## config.mk

```make
export PLATFORM = asap7
export DESIGN_NAME = reverse_sched_flat
export DESIGN_NICKNAME = d
export VERILOG_FILES = /design/src/rtl/reverse_sched_if.sv /design/src/rtl/reverse_sched.sv /design/src/flat_wrapper.sv
export SDC_FILE = /design/constraint.sdc
export NUM_CORES = 1
export LEC_CHECK = 0
export ABC_AREA = 1
export BUFFER_PORTS_ARGS = -buffer_cell BUFx2_ASAP7_75t_R
export CAP_MARGIN = 10
export CORE_UTILIZATION = 50
export CORNER = TC
export DETAILED_ROUTE_END_ITERATION = 12
export PLACE_DENSITY = 0.76
export SETUP_SLACK_MARGIN = 50.0
export SLEW_MARGIN = 0
export SYNTH_ARGS = -nofsm -noshare
export SYNTH_HDL_FRONTEND = slang
export SYNTH_SLANG_ARGS = --single-unit
```

## constraint.sdc

```tcl
# times in ps, capacitances in fF
create_clock -name clk -period 300 [get_ports clk]
set_input_delay 15 -clock clk [delete_from_list [all_inputs] [get_ports clk]]
set_output_delay 15 -clock clk [all_outputs]
set_load 0.5 [all_outputs]
```

## src/rtl/reverse_sched_if.sv

```systemverilog
// reverse_sched_if: input stream, output stream and core handshake
// signals of the digit-reverse scheduler, bundled into one interface.
// The master modport is the scheduler's view; the slave modport is the
// view of everything around it (producer, consumer, reverse core).
// The out_pal signal exists only when REVERSE_SCHED_PAL_EN is defined.
interface reverse_sched_if #(
  parameter int WIDTH = 16
);
  logic             in_valid;
  logic             in_ready;
  logic [WIDTH-1:0] in_data;
  logic             core_start;
  logic [WIDTH-1:0] core_x;
  logic             core_done;
  logic [WIDTH-1:0] core_reverse;
  logic             out_valid;
  logic             out_ready;
  logic [WIDTH-1:0] out_x;
  logic [WIDTH-1:0] out_reverse;
`ifdef REVERSE_SCHED_PAL_EN
  logic             out_pal;

  modport master (
    input  in_valid, in_data, core_done, core_reverse, out_ready,
    output in_ready, core_start, core_x, out_valid, out_x, out_reverse, out_pal
  );
  modport slave (
    output in_valid, in_data, core_done, core_reverse, out_ready,
    input  in_ready, core_start, core_x, out_valid, out_x, out_reverse, out_pal
  );
`else
  modport master (
    input  in_valid, in_data, core_done, core_reverse, out_ready,
    output in_ready, core_start, core_x, out_valid, out_x, out_reverse
  );
  modport slave (
    output in_valid, in_data, core_done, core_reverse, out_ready,
    input  in_ready, core_start, core_x, out_valid, out_x, out_reverse
  );
`endif
endinterface

```

## src/rtl/reverse_sched.sv

```systemverilog
// reverse_sched: front-end scheduler for the digit-reverse core.
// Numbers enter through a small FIFO, one core job runs at a time via a
// start pulse / Done rising edge, and each original/reversed pair is
// presented on the output stream. Results leave in input order.
//
// Handshake rules: a stream transfer happens in a cycle where valid and
// ready are both high at the rising edge; a source that raises valid
// keeps valid and its data stable until that transfer. in_ready is
// !full from registered occupancy, so a full FIFO never accepts a push
// even in a cycle where it pops.
//
// Optional feature macro: REVERSE_SCHED_PAL_EN adds the registered
// out_pal palindrome flag (core_x == core_reverse at capture).
module reverse_sched #(
  parameter int WIDTH = 16,
  parameter int DEPTH = 4
) (
  input  logic                       clk,
  input  logic                       rst_n,
  reverse_sched_if.master            bus,
  output logic [$clog2(DEPTH+1)-1:0] count,
  output logic                       busy,
  output logic [1:0]                 dbg_state_o
);
  localparam int AW = $clog2(DEPTH);
  localparam int CW = $clog2(DEPTH + 1);

  typedef enum logic [1:0] {
    IDLE   = 2'd0,
    LAUNCH = 2'd1,
    WAIT   = 2'd2,
    HOLD   = 2'd3
  } state_t;

  state_t           state_q;
  logic [WIDTH-1:0] mem_q [DEPTH];
  logic [AW-1:0]    wr_ptr_q;
  logic [AW-1:0]    rd_ptr_q;
  logic [CW-1:0]    count_q;
  logic [CW-1:0]    count_d;
  logic             done_q;
  logic             core_start_q;
  logic [WIDTH-1:0] core_x_q;
  logic             out_valid_q;
  logic [WIDTH-1:0] out_x_q;
  logic [WIDTH-1:0] out_rev_q;
`ifdef REVERSE_SCHED_PAL_EN
  logic             out_pal_q;
`endif

  logic full;
  logic empty;
  logic push;
  logic pop;
  logic done_rise;

  assign full      = (count_q == CW'(DEPTH));
  assign empty     = (count_q == '0);
  assign push      = bus.in_valid & ~full;
  // The FSM takes the head only while idle; this is the FIFO's sole pop.
  assign pop       = (state_q == IDLE) & ~empty;
  // A level already high when WAIT is entered is not a rise.
  assign done_rise = bus.core_done & ~done_q;

  // Occupancy next-state: push and pop together leave it unchanged.
  always_comb begin
    count_d = count_q;
    case ({push, pop})
      2'b10:   count_d = count_q + CW'(1);
      2'b01:   count_d = count_q - CW'(1);
      default: count_d = count_q;
    endcase
  end

  // FIFO pointers and occupancy; pointers wrap naturally at DEPTH.
  always_ff @(posedge clk or negedge rst_n) begin
    if (!rst_n) begin
      wr_ptr_q <= '0;
      rd_ptr_q <= '0;
      count_q  <= '0;
    end else begin
      if (push) wr_ptr_q <= wr_ptr_q + AW'(1);
      if (pop)  rd_ptr_q <= rd_ptr_q + AW'(1);
      count_q <= count_d;
    end
  end

  // FIFO storage; contents are don't-care once the pointers reset.
  always_ff @(posedge clk) begin
    if (push) mem_q[wr_ptr_q] <= bus.in_data;
  end

  // Job FSM with registered start pulse, operand and result outputs.
  always_ff @(posedge clk or negedge rst_n) begin
    if (!rst_n) begin
      state_q      <= IDLE;
      done_q       <= 1'b0;
      core_start_q <= 1'b0;
      core_x_q     <= '0;
      out_valid_q  <= 1'b0;
      out_x_q      <= '0;
      out_rev_q    <= '0;
`ifdef REVERSE_SCHED_PAL_EN
      out_pal_q    <= 1'b0;
`endif
    end else begin
      done_q       <= bus.core_done;
      core_start_q <= 1'b0;
      case (state_q)
        IDLE: begin
          if (!empty) begin
            core_x_q     <= mem_q[rd_ptr_q];
            core_start_q <= 1'b1;
            state_q      <= LAUNCH;
          end
        end
        LAUNCH: begin
          state_q <= WAIT;
        end
        WAIT: begin
          if (done_rise) begin
            out_x_q     <= core_x_q;
            out_rev_q   <= bus.core_reverse;
            out_valid_q <= 1'b1;
`ifdef REVERSE_SCHED_PAL_EN
            out_pal_q   <= (core_x_q == bus.core_reverse);
`endif
            state_q     <= HOLD;
          end
        end
        HOLD: begin
          if (bus.out_ready) begin
            out_valid_q <= 1'b0;
            state_q     <= IDLE;
          end
        end
        default: state_q <= IDLE;
      endcase
    end
  end

  assign bus.in_ready    = ~full;
  assign bus.core_start  = core_start_q;
  assign bus.core_x      = core_x_q;
  assign bus.out_valid   = out_valid_q;
  assign bus.out_x       = out_x_q;
  assign bus.out_reverse = out_rev_q;
`ifdef REVERSE_SCHED_PAL_EN
  assign bus.out_pal     = out_pal_q;
`endif
  assign count           = count_q;
  assign busy            = (state_q != IDLE);
  assign dbg_state_o     = state_q;
endmodule

```

## src/flat_wrapper.sv

```systemverilog
// flat-port wrapper written by rule: the top's interface ports become plain ports
module reverse_sched_flat 
#(
  parameter int WIDTH = 16,
  parameter int DEPTH = 4
)
  (clk, rst_n, count, busy, dbg_state_o, bus_in_valid, bus_in_data, bus_core_done, bus_core_reverse, bus_out_ready, bus_in_ready, bus_core_start, bus_core_x, bus_out_valid, bus_out_x, bus_out_reverse);
  reverse_sched_if #(.WIDTH(WIDTH)) bus_i ();
  input  logic clk;
  input  logic rst_n;
  output logic [$clog2(DEPTH+1)-1:0] count;
  output logic busy;
  output logic [1:0] dbg_state_o;
  input wire logic [$bits(bus_i.in_valid)-1:0] bus_in_valid;
  input wire logic [$bits(bus_i.in_data)-1:0] bus_in_data;
  input wire logic [$bits(bus_i.core_done)-1:0] bus_core_done;
  input wire logic [$bits(bus_i.core_reverse)-1:0] bus_core_reverse;
  input wire logic [$bits(bus_i.out_ready)-1:0] bus_out_ready;
  output wire logic [$bits(bus_i.in_ready)-1:0] bus_in_ready;
  output wire logic [$bits(bus_i.core_start)-1:0] bus_core_start;
  output wire logic [$bits(bus_i.core_x)-1:0] bus_core_x;
  output wire logic [$bits(bus_i.out_valid)-1:0] bus_out_valid;
  output wire logic [$bits(bus_i.out_x)-1:0] bus_out_x;
  output wire logic [$bits(bus_i.out_reverse)-1:0] bus_out_reverse;
  assign bus_i.in_valid = bus_in_valid;
  assign bus_i.in_data = bus_in_data;
  assign bus_i.core_done = bus_core_done;
  assign bus_i.core_reverse = bus_core_reverse;
  assign bus_i.out_ready = bus_out_ready;
  assign bus_in_ready = bus_i.in_ready;
  assign bus_core_start = bus_i.core_start;
  assign bus_core_x = bus_i.core_x;
  assign bus_out_valid = bus_i.out_valid;
  assign bus_out_x = bus_i.out_x;
  assign bus_out_reverse = bus_i.out_reverse;
  reverse_sched #(.WIDTH(WIDTH), .DEPTH(DEPTH)) u_core (.clk(clk), .rst_n(rst_n), .bus(bus_i), .count(count), .busy(busy), .dbg_state_o(dbg_state_o));
endmodule
```

## Word-level counts from Yosys, hierarchy flattened

Memory sizes are Yosys's and may differ from the RTL's. A register that Yosys moved wholly into a read port is not among the register bits.
Cells that the tools add are included.

- Eq/ne operators: 9
- Muxes and demuxes: 12
- Reduce and logical (&&, ||, !) cells: 10
- Bitwise logic cells: 6
- Add/sub/neg operators: 4

Operator list:

| kind | count |
|---|---|
| 2-bit one-hot mux with 4 select lines | 1 |
| 2-bit equality test, second input constant | 3 |
| 1-bit 2-to-1 mux | 6 |
| 2-bit 2-to-1 mux | 3 |
| 3-bit one-hot mux with 2 select lines | 1 |
| 3-bit AND reduction | 2 |
| 2-bit nonzero test | 3 |
| 2-bit by 1-bit adder with 2-bit output, second input constant | 2 |
| 2-bit by 1-bit equality test with 1-bit output, second input constant | 2 |
| 2-bit inequality test, second input constant | 2 |
| 2-bit AND reduction | 2 |
| 3-bit by 1-bit adder with 3-bit output, second input constant | 1 |
| 1-bit bitwise AND | 3 |
| 3-bit equality test, second input constant | 1 |
| 3-bit logical NOT | 1 |
| 1-bit inverter | 3 |
| 3-bit by 1-bit subtractor with 3-bit output, second input constant | 1 |
| 2-bit logical NOT | 1 |
| 2-bit by 1-bit inequality test with 1-bit output, second input constant | 1 |
| 1-bit one-hot mux with 2 select lines | 1 |
| 1-bit logical NOT | 1 |

- Input bits: 37
- Word-level logic and storage cells: 51
- Output and inout bits: 57
- Memories kept: 1
- Memory bits (writable): 64
- Flip-flop bits (word level): 44

Memories:

| name | depth | bits a word | rd ports | clocked after Yosys merged registers in | wr ports | line | text |
|---|---|---|---|---|---|---|---|
| u_core.mem_q | 4 | 16 | 1 | 1 | 1 | reverse_sched.sv:36 | `logic [WIDTH-1:0] mem_q [DEPTH];` |

## Longest topological paths before layout

Gate-level depths: netlist of the first run.

- Depth in word-level cells: 5
- Gate-level depth with buffers: 7
- Mapped depth without buffers: 6

## Least setup slack after synthesis of the first run

Ideal clock, no wire load.

- Path type: reg2reg
- Start point: register u_core.count_q[0] (netlist: u_core.count[0])
- End point: memory u_core.mem_q[2][10]
- Cell stages (with the launch flop): 7
- Clock period less this slack: 250.9 ps
- Required time: 279.6 ps
- Arrival: 230.5 ps
- Library setup time: 20.4 ps
- Setup slack: 49.1 ps
- Path buffers: 2
- Path through: DFFASRHQNx1 NAND2x2 OAI21x1 BUFx3 BUFx3 OR4x1 NAND2x1

- Longest elaborated chain between the ends: 5

Ends and longest elaborated chain:

| item | line | text |
|---|---|---|
| start, declared | reverse_sched.sv:39 | `logic [CW-1:0] count_q;` |
| start signal, assigned | reverse_sched.sv:84 | `count_q <= count_d;` |
| 3-bit equality test | reverse_sched.sv:57 | `assign full = (count_q == CW'(DEPTH));` |
| 1-bit inverter | reverse_sched.sv:59 | `assign push = bus.in_valid & ~full;` |
| 1-bit bitwise AND | reverse_sched.sv:59 |  |
| 1-bit 2-to-1 mux | reverse_sched.sv:90 | `if (push) mem_q[wr_ptr_q] <= bus.in_data;` |
| 1-bit 2-to-1 mux (implied by the code) | reverse_sched.sv:90 |  |
| end, declared | reverse_sched.sv:36 |  |

No other way between the ends.

## Worst setup path after layout of the first run

- Start point: register u_core.count_q[0] (netlist: u_core.count[0])
- End point: register u_core.core_x_q[5] (netlist: u_core.bus.core_x[5]), read port of u_core.mem_q

- Longest elaborated chain between the ends: 3

Ends and longest elaborated chain:

| item | line | text |
|---|---|---|
| 3-bit logical NOT | reverse_sched.sv:58 | `assign empty = (count_q == '0);` |
| 1-bit inverter (no line) | -- |  |
| 2-bit AND reduction (no line) | -- |  |
| end, declared | reverse_sched.sv:43 | `logic [WIDTH-1:0] core_x_q;` |

No other way between the ends.
A chain may end at the register's enable or synchronous reset.

==> results.md, run 1 <==
* Distinct cells, synth at 26
* Setup crit start: u_core.count[0]$_DFFE_PN0P_
* Pleak at 84.9 nW
* Crit-path cells: AND2x2 > AOI21x1 > BUFx8 > OAI21x1 > OAI21x1
* Failing checks: negative hold slack
* I/O pin count at 94
* Wire per inst at 1.85 microns
* Vias in the first global route at 6327
* Largest stage delay on the critical path at 77 ps
* Clock transition at the registers of the reported paths at 15 ps
* ANT cells at 0
* DIE WIDTH at 15.2 microns
* Post-Syn Instances at 644
* Core area at 170 sq um
* DRC at 0
* FF+latch count, synth at 124
* CTS sink count at 124
* Reg power frac at 35.1%
* Die area at 231 sq um
* Worst-margin pin slew at 199 ps
* Status: finished with violations
* Largest net degree at the start of global routing at 61
* Net Sw Frac at 38.4%
* Detailed Place HPWL at 1.19 mm
* WHS at -2.84 ps
* Worst skew pair latency at 87 ps
* Site Rows at 48
* RR Endpoint: u_core.bus.core_x[5]$_DFFE_PN0P_
* Worst EP arrival at 323 ps
* Non-Filler Instances at 1034
* R2R Setup Slk at 39 ps
* Iter 0 DRT Violations at 172
* Post-synthesis instance area at 87.0 sq um
* IO Port Bufs at 93
* Drt via density at 6.58
* Share of post-route cells with drive strength above 1 at 35.9%
* Clock buffer depth at 2
* Post-synthesis sequential area ratio at 47.6%
* Fillcell total at 787
* Root Driver: BUFx4
* Pre-antenna DRT Iters at 4
* Asr flop ratio synth at 48.4%
* Max Transition Viols Final at 0
* Worst r2r path cells at 5
* Min Clock Period, post-route at 261 ps
* Max Fclk at 3.83 GHz
* Crit-path max FO at 31
* Total number of vias at 6801
* Starting Density at 51.1%
* Final worst path period share at 86.9%
* Slowest CP cell: DFFASRHQNx1
* Most common cell after layout, fill and taps aside: BUFx2
* Commonest non-fill, non-tap cells in the layout: 209 x BUFx2, 107 x INVx1, 93 x AO21x1, 87 x OAI21x1, 64 x DFFHQNx1
* Htree depth at 4
* Setup crit start kind: register
* First-pass GRT wire length at 3.08 mm
* Post-DRT Antenna Nets at 0
* VDD IR max at 7.70 mV
* Skew final at 9.51 ps
* Clk pwr share at 17.0%
* Final TNS setup at 0 ps
* Predominant post-synthesis flop cell: DFFHQNx1
* GR Util All Layers at 10.4%
* Final nets at 962
* Worst slew margin at 37.8%
* Die H at 15.2 microns
* RSZ-0062 raised after global routing: yes
* CTS tree: done
* Hold Path Class: in2async
* # placed instances at 867
* GP Congestion at 0.560
* # setup viols final at 0
* Switch Pwr at 1.12 mW
* MaxCap Viol Count at 0
* Most frequent cell on the critical path: OAI21x1
* Synth Warn # at 1
* Gate power share at 48.0%
* GRT overflow at 0
* CTS Buf Count at 17
* R2r startpoint: u_core.count[0]$_DFFE_PN0P_
* Routed wire length at 1.91 mm
* WP data required at 362 ps
* Syn avg cell area at 0.135 sq um
* Internal power at 1.80 mW
* Crit end category: register
* Final Hold Viols at 2
* Cell Pwr Density at 25800 nW/um^2
* Layout area overhead at 30.3%
* Total power at 2.93 mW
* Worst setup path class: reg2reg
==> power by group through the flow <==
| stage | logic [mW] | clock network (mW) | registers, mW |
|---|---|---|---|
| 2_1_floorplan | 1.07 | 0 | 1.02 |
| 3_3_place_gp | 1.26 | 0 | 1.03 |
| 3_5_place_dp | 1.28 | 0 | 1.04 |
| 4_1_cts | 1.36 | 0.499 | 1.03 |
| 5_1_grt | 1.47 | 0.516 | 1.04 |
| 6_report | 1.40 | 0.496 | 1.03 |
==> Yosys cell counts (all sizes together) (6+ instances only) <==
master	n	share of area (%)
INV	113	5.8
AO21	93	9.4
OAI21	87	12
DFFHQN	64	21
DFFASRHQN	60	26
BUF	43	4.1
NAND2	41	4.3
OR4	32	3.8
AOI21	27	3.6
AND2	26	2.6
NOR2	25	2.6
OA21	16	1.9
AOI22	6	1.0
XOR2	6	1.1
==> metrics by stage <==
step                area (sq um)  utilization, %  hold slack (ps)  setup WS (ps)
finish                       113            66.6            -2.84           39.2
global route                 113            66.6          -0.0995           33.0
CTS                          112            65.6            0.398           46.8
detailed placement          97.4            57.3             21.8           21.8
global placement            97.4            57.3             21.8           25.0
floorplan                   89.6               -            -6.16           50.0
==> kinds of logic after synthesis <==
kind of cell | after synthesis | synth area share [%]
compound gates | 229 | 27.5
buf+inv | 156 | 9.87
xor+xnor | 6 | 1.11
flops | 124 | 47.6
other cells | 1 | 0.0503
simple gates | 128 | 13.8
==> flip-flops by register name, summed over array words and instances, names as in the netlist <==
register / cells
u_core.count: 3
u_core.mem_q: 64
u_core.bus.out_x: 16
u_core.dbg_state_o: 2
u_core.wr_ptr_q: 2
u_core.bus.out_valid: 1
u_core.done_q: 1
u_core.bus.core_x: 16
u_core.bus.core_start: 1
u_core.rd_ptr_q: 2
u_core.bus.out_reverse: 16
==> metal layers <==
| metal | vias up | routed length, microns | global-route usage [%] |
|---|---|---|---|
| M7 | - | 3 | 0.125 |
| M6 | 2 | 0 | 0.0279 |
| M5 | 2 | 49 | 2.68 |
| M4 | 64 | 202 | 2.79 |
| M3 | 479 | 992 | 22.0 |
| M2 | 3663 | 664 | 23.1 |
| M1 | 2591 | - | - |
==> critical path: cells and delay by family, from the launching register on <==
kind	cells	cell delay (ps)
AOI/OAI and AO/OA	3	58
DFF	1	77
and+or+nand+nor	1	42
buffers and inverters	1	37
==> timing repair <==
| item | 4_1_cts | 5_1_grt |
|---|---|---|
| cloned | 0 | 1 |
| hold buffers | 107 | 9 |
| pin swaps | 5 | 21 |
| setup buffers | 12 | 6 |
| endpoints found under the hold margin | 146 | 9 |
| resized for setup | 3 | 15 |
| setup endpoints to repair | 52 | 90 |
==> final cells by class <==
type / count / area (sq um) / share of cell area, %
Timing Repair inverter: 1 / 0.146 / 0.129
Timing Repair Buffer: 245 / 19.4 / 17.1
Multi-Input combinational cell: 363 / 36.9 / 32.6
Tie cell: 60 / 2.62 / 2.32
Clock buffer: 19 / 3.78 / 3.33
Inverter: 113 / 5.15 / 4.54
Tap cell: 96 / 2.80 / 2.47
Clock inverter: 13 / 1.09 / 0.965
Sequential cell: 124 / 41.4 / 36.5
==> worst max-delay path by stage <==
stage | to | slack [ps] | depth (start not counted)
after floorplan | u_core.mem_q[2][0]$_DFFE_PP_ | 50 | 6
after global placement | u_core.mem_q[0][0]$_DFFE_PP_ | 25 | 5
after detailed placement | u_core.mem_q[0][8]$_DFFE_PP_ | 22 | 5
after CTS | u_core.count[0]$_DFFE_PN0P_ | 47 | 5
after global routing | u_core.bus.core_x[5]$_DFFE_PN0P_ | 33 | 5
final | u_core.bus.core_x[5]$_DFFE_PN0P_ | 39 | 5
Note: power is estimated with default switching activity, not from simulation.
==> run 2, diff against run 1 <==
- ABC_CLOCK_PERIOD_IN_PS: default -> 316
- GPL_TIMING_DRIVEN: default -> 0
- clock period: 300 -> 316 ps (I/O delays scaled with it)
==> run 2 against run 1 <==
The flow now finishes without violations. Non-clock buffer count up 17. Die area stayed put. Clock skew shrank 4.5 ps. Largest power group unchanged. Highest routed layer is now M5.
==> results.md, run 2 (synthesis results as in run 1) <==
* First-pass GRT wire length at 3.09 mm (+0.16%)
* Most common cell after layout, fill and taps aside: BUFx2
* Vias in the first global route at 6310 (-0.27%)
* Share of post-route cells with drive strength above 1 at 37.1% (+1.2 points)
* Die H at 15.2 microns (unchanged)
* # placed instances at 892 (+2.9%)
* IO Port Bufs at 93 (unchanged)
* Core Util, Final at 67.0% (+0.34 points)
* ANT cells at 0 (unchanged)
* Layout area overhead at 30.9%
* Skew final at 5.05 ps (-4.45 ps)
* Wire per inst at 1.85 microns (+0.33%)
* DIE WIDTH at 15.2 microns (unchanged)
* Final Hold Viols at 0 (-2)
* Worst setup path class: reg2reg
* Max reg flops at 64 (unchanged)
* Crit-path max FO at 10 (-68%)
* Routed wire length at 1.95 mm (+1.9%)
* Largest Register: u_core.mem_q
* # setup viols final at 0 (unchanged)
* Final worst path period share at 82.8% (-4.2 points)
* GR Util All Layers at 10.5% (+0.077 points)
* Worst-margin pin slew at 296 ps (+96.7 ps)
* Final nets at 978 (+1.7%)
* Commonest non-fill, non-tap cells in the layout: 227 x BUFx2, 106 x INVx1, 93 x AO21x1, 87 x OAI21x1, 64 x DFFHQNx1
* Min Clock Period, post-route at 262 ps (+0.719 ps)
* Largest net degree at the start of global routing at 61 (unchanged)
* DRC at 0 (unchanged)
* Status: complete, no violations
* CTS Buf Count at 17 (unchanged)
* Setup crit start kind: register
* I/O pin count at 94 (unchanged)
* Pre-CTS WS at 38.2 ps (+16.3 ps)
* Die area at 231 sq um (unchanged)
* Slowest CP cell: DFFASRHQNx1
* Non-Filler Instances at 1050 (+1.5%)
* Root Driver: BUFx4
* Detailed Place HPWL at 1.33 mm (+12%)
* RSZ-0062 raised after global routing: yes
* CTS sink count at 124 (unchanged)
* Worst EP arrival at 329 ps (+7 ps)
* VDD IR max at 6.22 mV (-19%)
* Starting Density at 51.1% (unchanged)
* WP data required at 384 ps (+22 ps)
* Htree depth at 4 (unchanged)
* MaxCap Viol Count at 0 (unchanged)
* Largest stage delay on the critical path at 76 ps (about the same)
* Crit end category: register
* GP Congestion at 0.569 (+1.6%)
* Post-DRT Antenna Nets at 0 (unchanged)
* Clock transition at the registers of the reported paths at 15 ps (about the same)
* CP top delay family: flip-flops
* Total number of vias at 6769 (-0.47%)
* Core area at 170 sq um (unchanged)
* Hold Path Class: in2reg
* Total power at 2.83 mW (-3.4%)
* Max Transition Viols Final at 0 (unchanged)
* Worst slew margin at 7.61% (-30 points)
* CTS tree: done
* R2R Setup Slk at 54 ps (+15 ps)
* Cell Pwr Density at 24800 nW/um^2 (-3.9%)
* Buf/Inv on CP at 2 (+1)
* Final worst slack at 54.5 ps (+15.3 ps)
* Drt via density at 6.45 (-2.0%)
* Pleak at 84.7 nW (-0.19%)
* Site Rows at 48 (unchanged)
* Final TNS setup at 0 ps (unchanged)
* Worst skew pair latency at 83 ps (-4 ps)
* Pre-antenna DRT Iters at 4 (unchanged)
* Max Fclk at 3.82 GHz (-0.27%)
* GRT overflow at 0 (unchanged)
* Clock buffer depth at 2 (unchanged)
* Iter 0 DRT Violations at 139 (-19%)
* Crit-path cells: NAND2x2 > OAI21x1 > BUFx6f > BUFx3 > OR4x1 > NAND2x1
[run 2: cell types whose count changed in the layout (fill, tap and decap cells not counted), moves of 2 or more]
cell,delta
BUFx6f,-10
BUFx8,+2
BUFx2,+18
INVx5,-2
INVx8,-2
BUFx3,+11
[run 2: final timing paths]
path	start	to	depth (start not counted)
min in group asynchronous	rst_n	u_core.wr_ptr_q[0]$_DFFE_PN0P_	3
max	u_core.count[1]$_DFFE_PN0P_	u_core.mem_q[2][9]$_DFFE_PP_	6
max reg2reg	u_core.count[1]$_DFFE_PN0P_	u_core.mem_q[2][9]$_DFFE_PP_	6
min	bus_in_data[12]	u_core.mem_q[0][12]$_DFFE_PP_	5
min reg2reg	u_core.mem_q[1][4]$_DFFE_PP_	u_core.mem_q[1][4]$_DFFE_PP_	3
max in group asynchronous	rst_n	u_core.bus.out_x[15]$_DFFE_PN0P_	3
[run 2: layout make-up]
type	instances	area (sq um)
Tie cell	60	2.62
Clock inverter	9	0.700
Multi-Input combinational cell	363	36.9
Buffer	43	3.67
Sequential cell	124	41.4
Tap cell	96	2.80
Inverter	113	5.10
Timing Repair Buffer	219	16.3
Fill cell	831	56.2
Clock buffer	23	4.37
[run 2: routing by layer]
metal	up-vias	global-route usage (%)	wire [microns]
M1	2623	-	-
M2	3618	23.4	668
M3	456	21.9	981
M4	72	2.76	235
M5	0	3.14	61
M6	0	0	0
M7	-	0	0
[run 2: metrics by stage]
| stage | cell area [sq um] | hold WS [ps] |
|---|---|---|
| after floorplan | 89.6 | -5.36 |
| after global placement | 99.1 | 22.3 |
| after detailed placement | 99.1 | 22.4 |
| after CTS | 112 | 0.235 |
| after global routing | 114 | 0.0611 |
| final | 114 | 2.92 |
[run 2: power by group]
part | internal (mW) | leakage, nW | switching (mW)
Sequential | 0.837 | 24.9 | 0.135
Clock | 0.293 | 7.20 | 0.192
Combinational | 0.636 | 52.6 | 0.733
Total | 1.77 | 84.7 | 1.06
[run 2: repair_timing]
| item | 4_1_cts | 5_1_grt |
|---|---|---|
| hold endpoints to repair | 121 | 4 |
| cloned | 0 | 0 |
| gates resized for setup | 0 | 8 |
| hold buffers | 103 | 2 |
| pin swaps | 3 | 4 |
| setup endpoints to repair | 28 | 66 |
| setup buffers | 7 | 14 |
[run 2: worst reg2reg max path: cells and delay by family (launching register included)]
kind                   cells  stage delay (ps)
AO/OA/AOI/OAI              1               27
buffers and inverters      2               64
flip-flops                 1               76
AND/OR/NAND/NOR            3               79
==> run 3, diff against run 2 <==
- ABC_CLOCK_PERIOD_IN_PS: 316 -> 250
- clock period: 316 -> 250 ps (I/O delays scaled with it)
==> run 3 against run 2 <==
First-iteration DRC count increased by 39%. Sequential cell count stayed put. Worst setup slack worse by 51 ps. Sequential power increased by 26%. Die area unchanged. Critical path depth grew 2. Combinational power is 56% higher. Global-route usage up 1.6 points. Count of clock-buffer cells in the layout grew 8. Critical path type unchanged. Critical endpoint is now u_core.mem_q[0][13]$_DFFE_PP_.
==> results.md, run 3 (synthesis results as in run 1) <==
* WHS at 4.17 ps (+1.25 ps)
* Non-Filler Instances at 1124 (+7.0%)
* Clock buffer depth at 2 (unchanged)
* Wire per inst at 2.24 microns (+21%)
* Setup crit start kind: register
* Skew final at 5.01 ps (-0.0384 ps)
* Clock transition at the registers of the reported paths at 15 ps (about the same)
* GRT overflow at 0 (unchanged)
* ANT cells at 0 (unchanged)
* CTS Buf Count at 17 (unchanged)
* Routed wire length at 2.52 mm (+29%)
* Iter 0 DRT Violations at 193 (+39%)
* RSZ-0062 raised after global routing: yes
* # placed instances at 892 (unchanged)
* Htree depth at 4 (unchanged)
* VDD IR max at 8.54 mV (+37%)
* Largest stage delay on the critical path at 75 ps (-2 ps)
* Drt via density at 6.78 (+5.1%)
* Max Fclk at 4.06 GHz (+6.2%)
* RR Endpoint: u_core.mem_q[0][13]$_DFFE_PP_
* Root Driver: BUFx4
* # setup viols final at 0 (unchanged)
* Worst skew pair latency at 83 ps (about the same)
* Crit-path max FO at 10 (unchanged)
* Share of post-route cells with drive strength above 1 at 44.1% (+7.0 points)
* Dpl cell area at 100 sq um (+1.1%)
* Layout area overhead at 46.8%
* Min Clock Period, post-route at 246 ps (-15.3 ps)
* Pre-CTS WS at -25.2 ps (-63.4 ps)
* Max Transition Viols Final at 0 (unchanged)
* Die area at 231 sq um (unchanged)
* WHS Endpoint: u_core.bus.out_reverse[0]$_DFFE_PN0P_
* R2r startpoint: u_core.count[0]$_DFFE_PN0P_
* Finished Cell Area at 128 sq um (+12%)
* First-pass GRT wire length at 3.50 mm (+13%)
* DRC at 0 (unchanged)
* I/O pin count at 94 (unchanged)
* Final Hold Viols at 0 (unchanged)
* Worst setup path class: reg2reg
* Pre-antenna DRT Iters at 4 (unchanged)
* Post-DRT Antenna Nets at 0 (unchanged)
* Die H at 15.2 microns (unchanged)
* CTS tree: done
* Largest net degree at the start of global routing at 59 (-3.3%)
* Core area at 170 sq um (unchanged)
* Max reg flops at 64 (unchanged)
* Worst EP arrival at 321 ps (-9 ps)
* WP data required at 325 ps (-59 ps)
* Hold Path Class: in2reg
* R2R Setup Slk at 4 ps (-51 ps)
* Vias in the first global route at 6797 (+7.7%)
* Slowest CP cell: DFFASRHQNx1
* Largest Register: u_core.mem_q
* Cell Pwr Density at 31900 nW/um^2 (+29%)
* Crit end category: register
* Most frequent cell on the critical path: OAI21x1
* Worst-margin pin slew at 66.5 ps (-229 ps)
* GR Util All Layers at 12.1% (+1.6 points)
* Pleak at 108 nW (+27%)
* Fillcell total at 633 (-24%)
* Status: complete, no violations
* Hold depth at 5 (unchanged)
* Final worst path period share at 98.5% (+16 points)
* Worst slew margin at 79.2% (+72 points)
* Final nets at 1052 (+7.6%)
* IO Port Bufs at 93 (unchanged)
* Final worst slack at 3.77 ps (-50.7 ps)
* Worst r2r path cells at 8 (+2)
* MaxCap Viol Count at 0 (unchanged)
* Commonest non-fill, non-tap cells in the layout: 223 x BUFx2, 98 x INVx1, 93 x AO21x1, 87 x OAI21x1, 68 x BUFx3
* Core Util, Final at 75.1% (+8.1 points)
* Starting Density at 51.1% (unchanged)
* Detailed Place HPWL at 1.35 mm (+1.5%)
* Crit-path cells: NAND2x2 > OAI21x1 > BUFx6f > NOR2x2 > INVx4 > BUFx12f > OAI21x1 > OAI21x1
* Hold path start: bus_core_reverse[0]
* DIE WIDTH at 15.2 microns (unchanged)
* Total number of vias at 7617 (+13%)
* Site Rows at 48 (unchanged)
* Most common cell after layout, fill and taps aside: BUFx2
* CTS sink count at 124 (unchanged)
* GP Congestion at 0.569 (about the same)
==> run 3: worst max-delay path by stage <==
stage	start	end	slack (ps)	cells past startpoint
4_1_cts	u_core.count[0]$_DFFE_PN0P_	u_core.mem_q[0][9]$_DFFE_PP_	11	8
6_report	u_core.count[0]$_DFFE_PN0P_	u_core.mem_q[0][13]$_DFFE_PP_	4	8
2_1_floorplan	u_core.count[0]$_DFFE_PN0P_	u_core.mem_q[1][5]$_DFFE_PP_	0.9	7
3_5_place_dp	u_core.count[1]$_DFFE_PN0P_	u_core.mem_q[1][10]$_DFFE_PP_	-25	6
3_3_place_gp	u_core.count[1]$_DFFE_PN0P_	u_core.mem_q[1][10]$_DFFE_PP_	-23	6
5_1_grt	u_core.count[0]$_DFFE_PN0P_	u_core.mem_q[0][12]$_DFFE_PP_	-0.9	8
==> run 3: worst max-delay path: cells and delay by family, from the launching register on <==
family	cells	cell delay [ps]
compound gates	3	50
simple gates	2	47
flops	1	75
buf+inv	3	61
==> run 3: cell type report <==
| class | instances | area (sq um) | share of cell area, % |
|---|---|---|---|
| timing repair buffer | 292 | 24.7 | 19.4 |
| clock inverter | 1 | 0.0729 | 0.0571 |
| multi-input combinational | 364 | 39.1 | 30.7 |
| buffer | 43 | 5.77 | 4.52 |
| clock buffer | 31 | 5.88 | 4.60 |
| inverter | 113 | 5.26 | 4.12 |
| tap | 96 | 2.80 | 2.19 |
| sequential | 124 | 41.4 | 32.4 |
| tie | 60 | 2.62 | 2.06 |
==> run 3: routing by layer <==
metal / vias up / GRT usage [%] / routed length [microns]
M4: 89 / 3.17 / 319
M3: 616 / 25.7 / 1340
M1: 2771 / - / -
M5: 0 / 3.20 / 81
M7: - / 0 / 0
M6: 0 / 0 / 0
M2: 4141 / 26.6 / 773
==> run 3: where the power goes <==
| group | internal [mW] | switching (mW) | total [mW] |
|---|---|---|---|
| registers | 1.06 | 0.162 | 1.22 |
| logic | 1.04 | 1.09 | 2.14 |
| clock network | 0.479 | 0.237 | 0.716 |
| total | 2.58 | 1.49 | 4.07 |
==> run 3: timing repair <==
| item | in CTS | in global routing |
|---|---|---|
| cloned | 5 | 3 |
| resized for setup | 56 | 64 |
| hold buffers | 119 | 4 |
| setup buffers | 49 | 18 |
| endpoints found under the setup margin | 145 | 130 |
| pin swaps | 23 | 15 |
| hold endpoints to repair | 146 | 32 |
==> run 3: stage by stage <==
step / TNS [ps] / total power, mW
2_1_floorplan: 0 / 2.54
5_1_grt: -4.08 / 4.18
3_5_place_dp: -633 / 2.87
6_report: 0 / 4.07
4_1_cts: 0 / 3.85
3_3_place_gp: -547 / 2.84
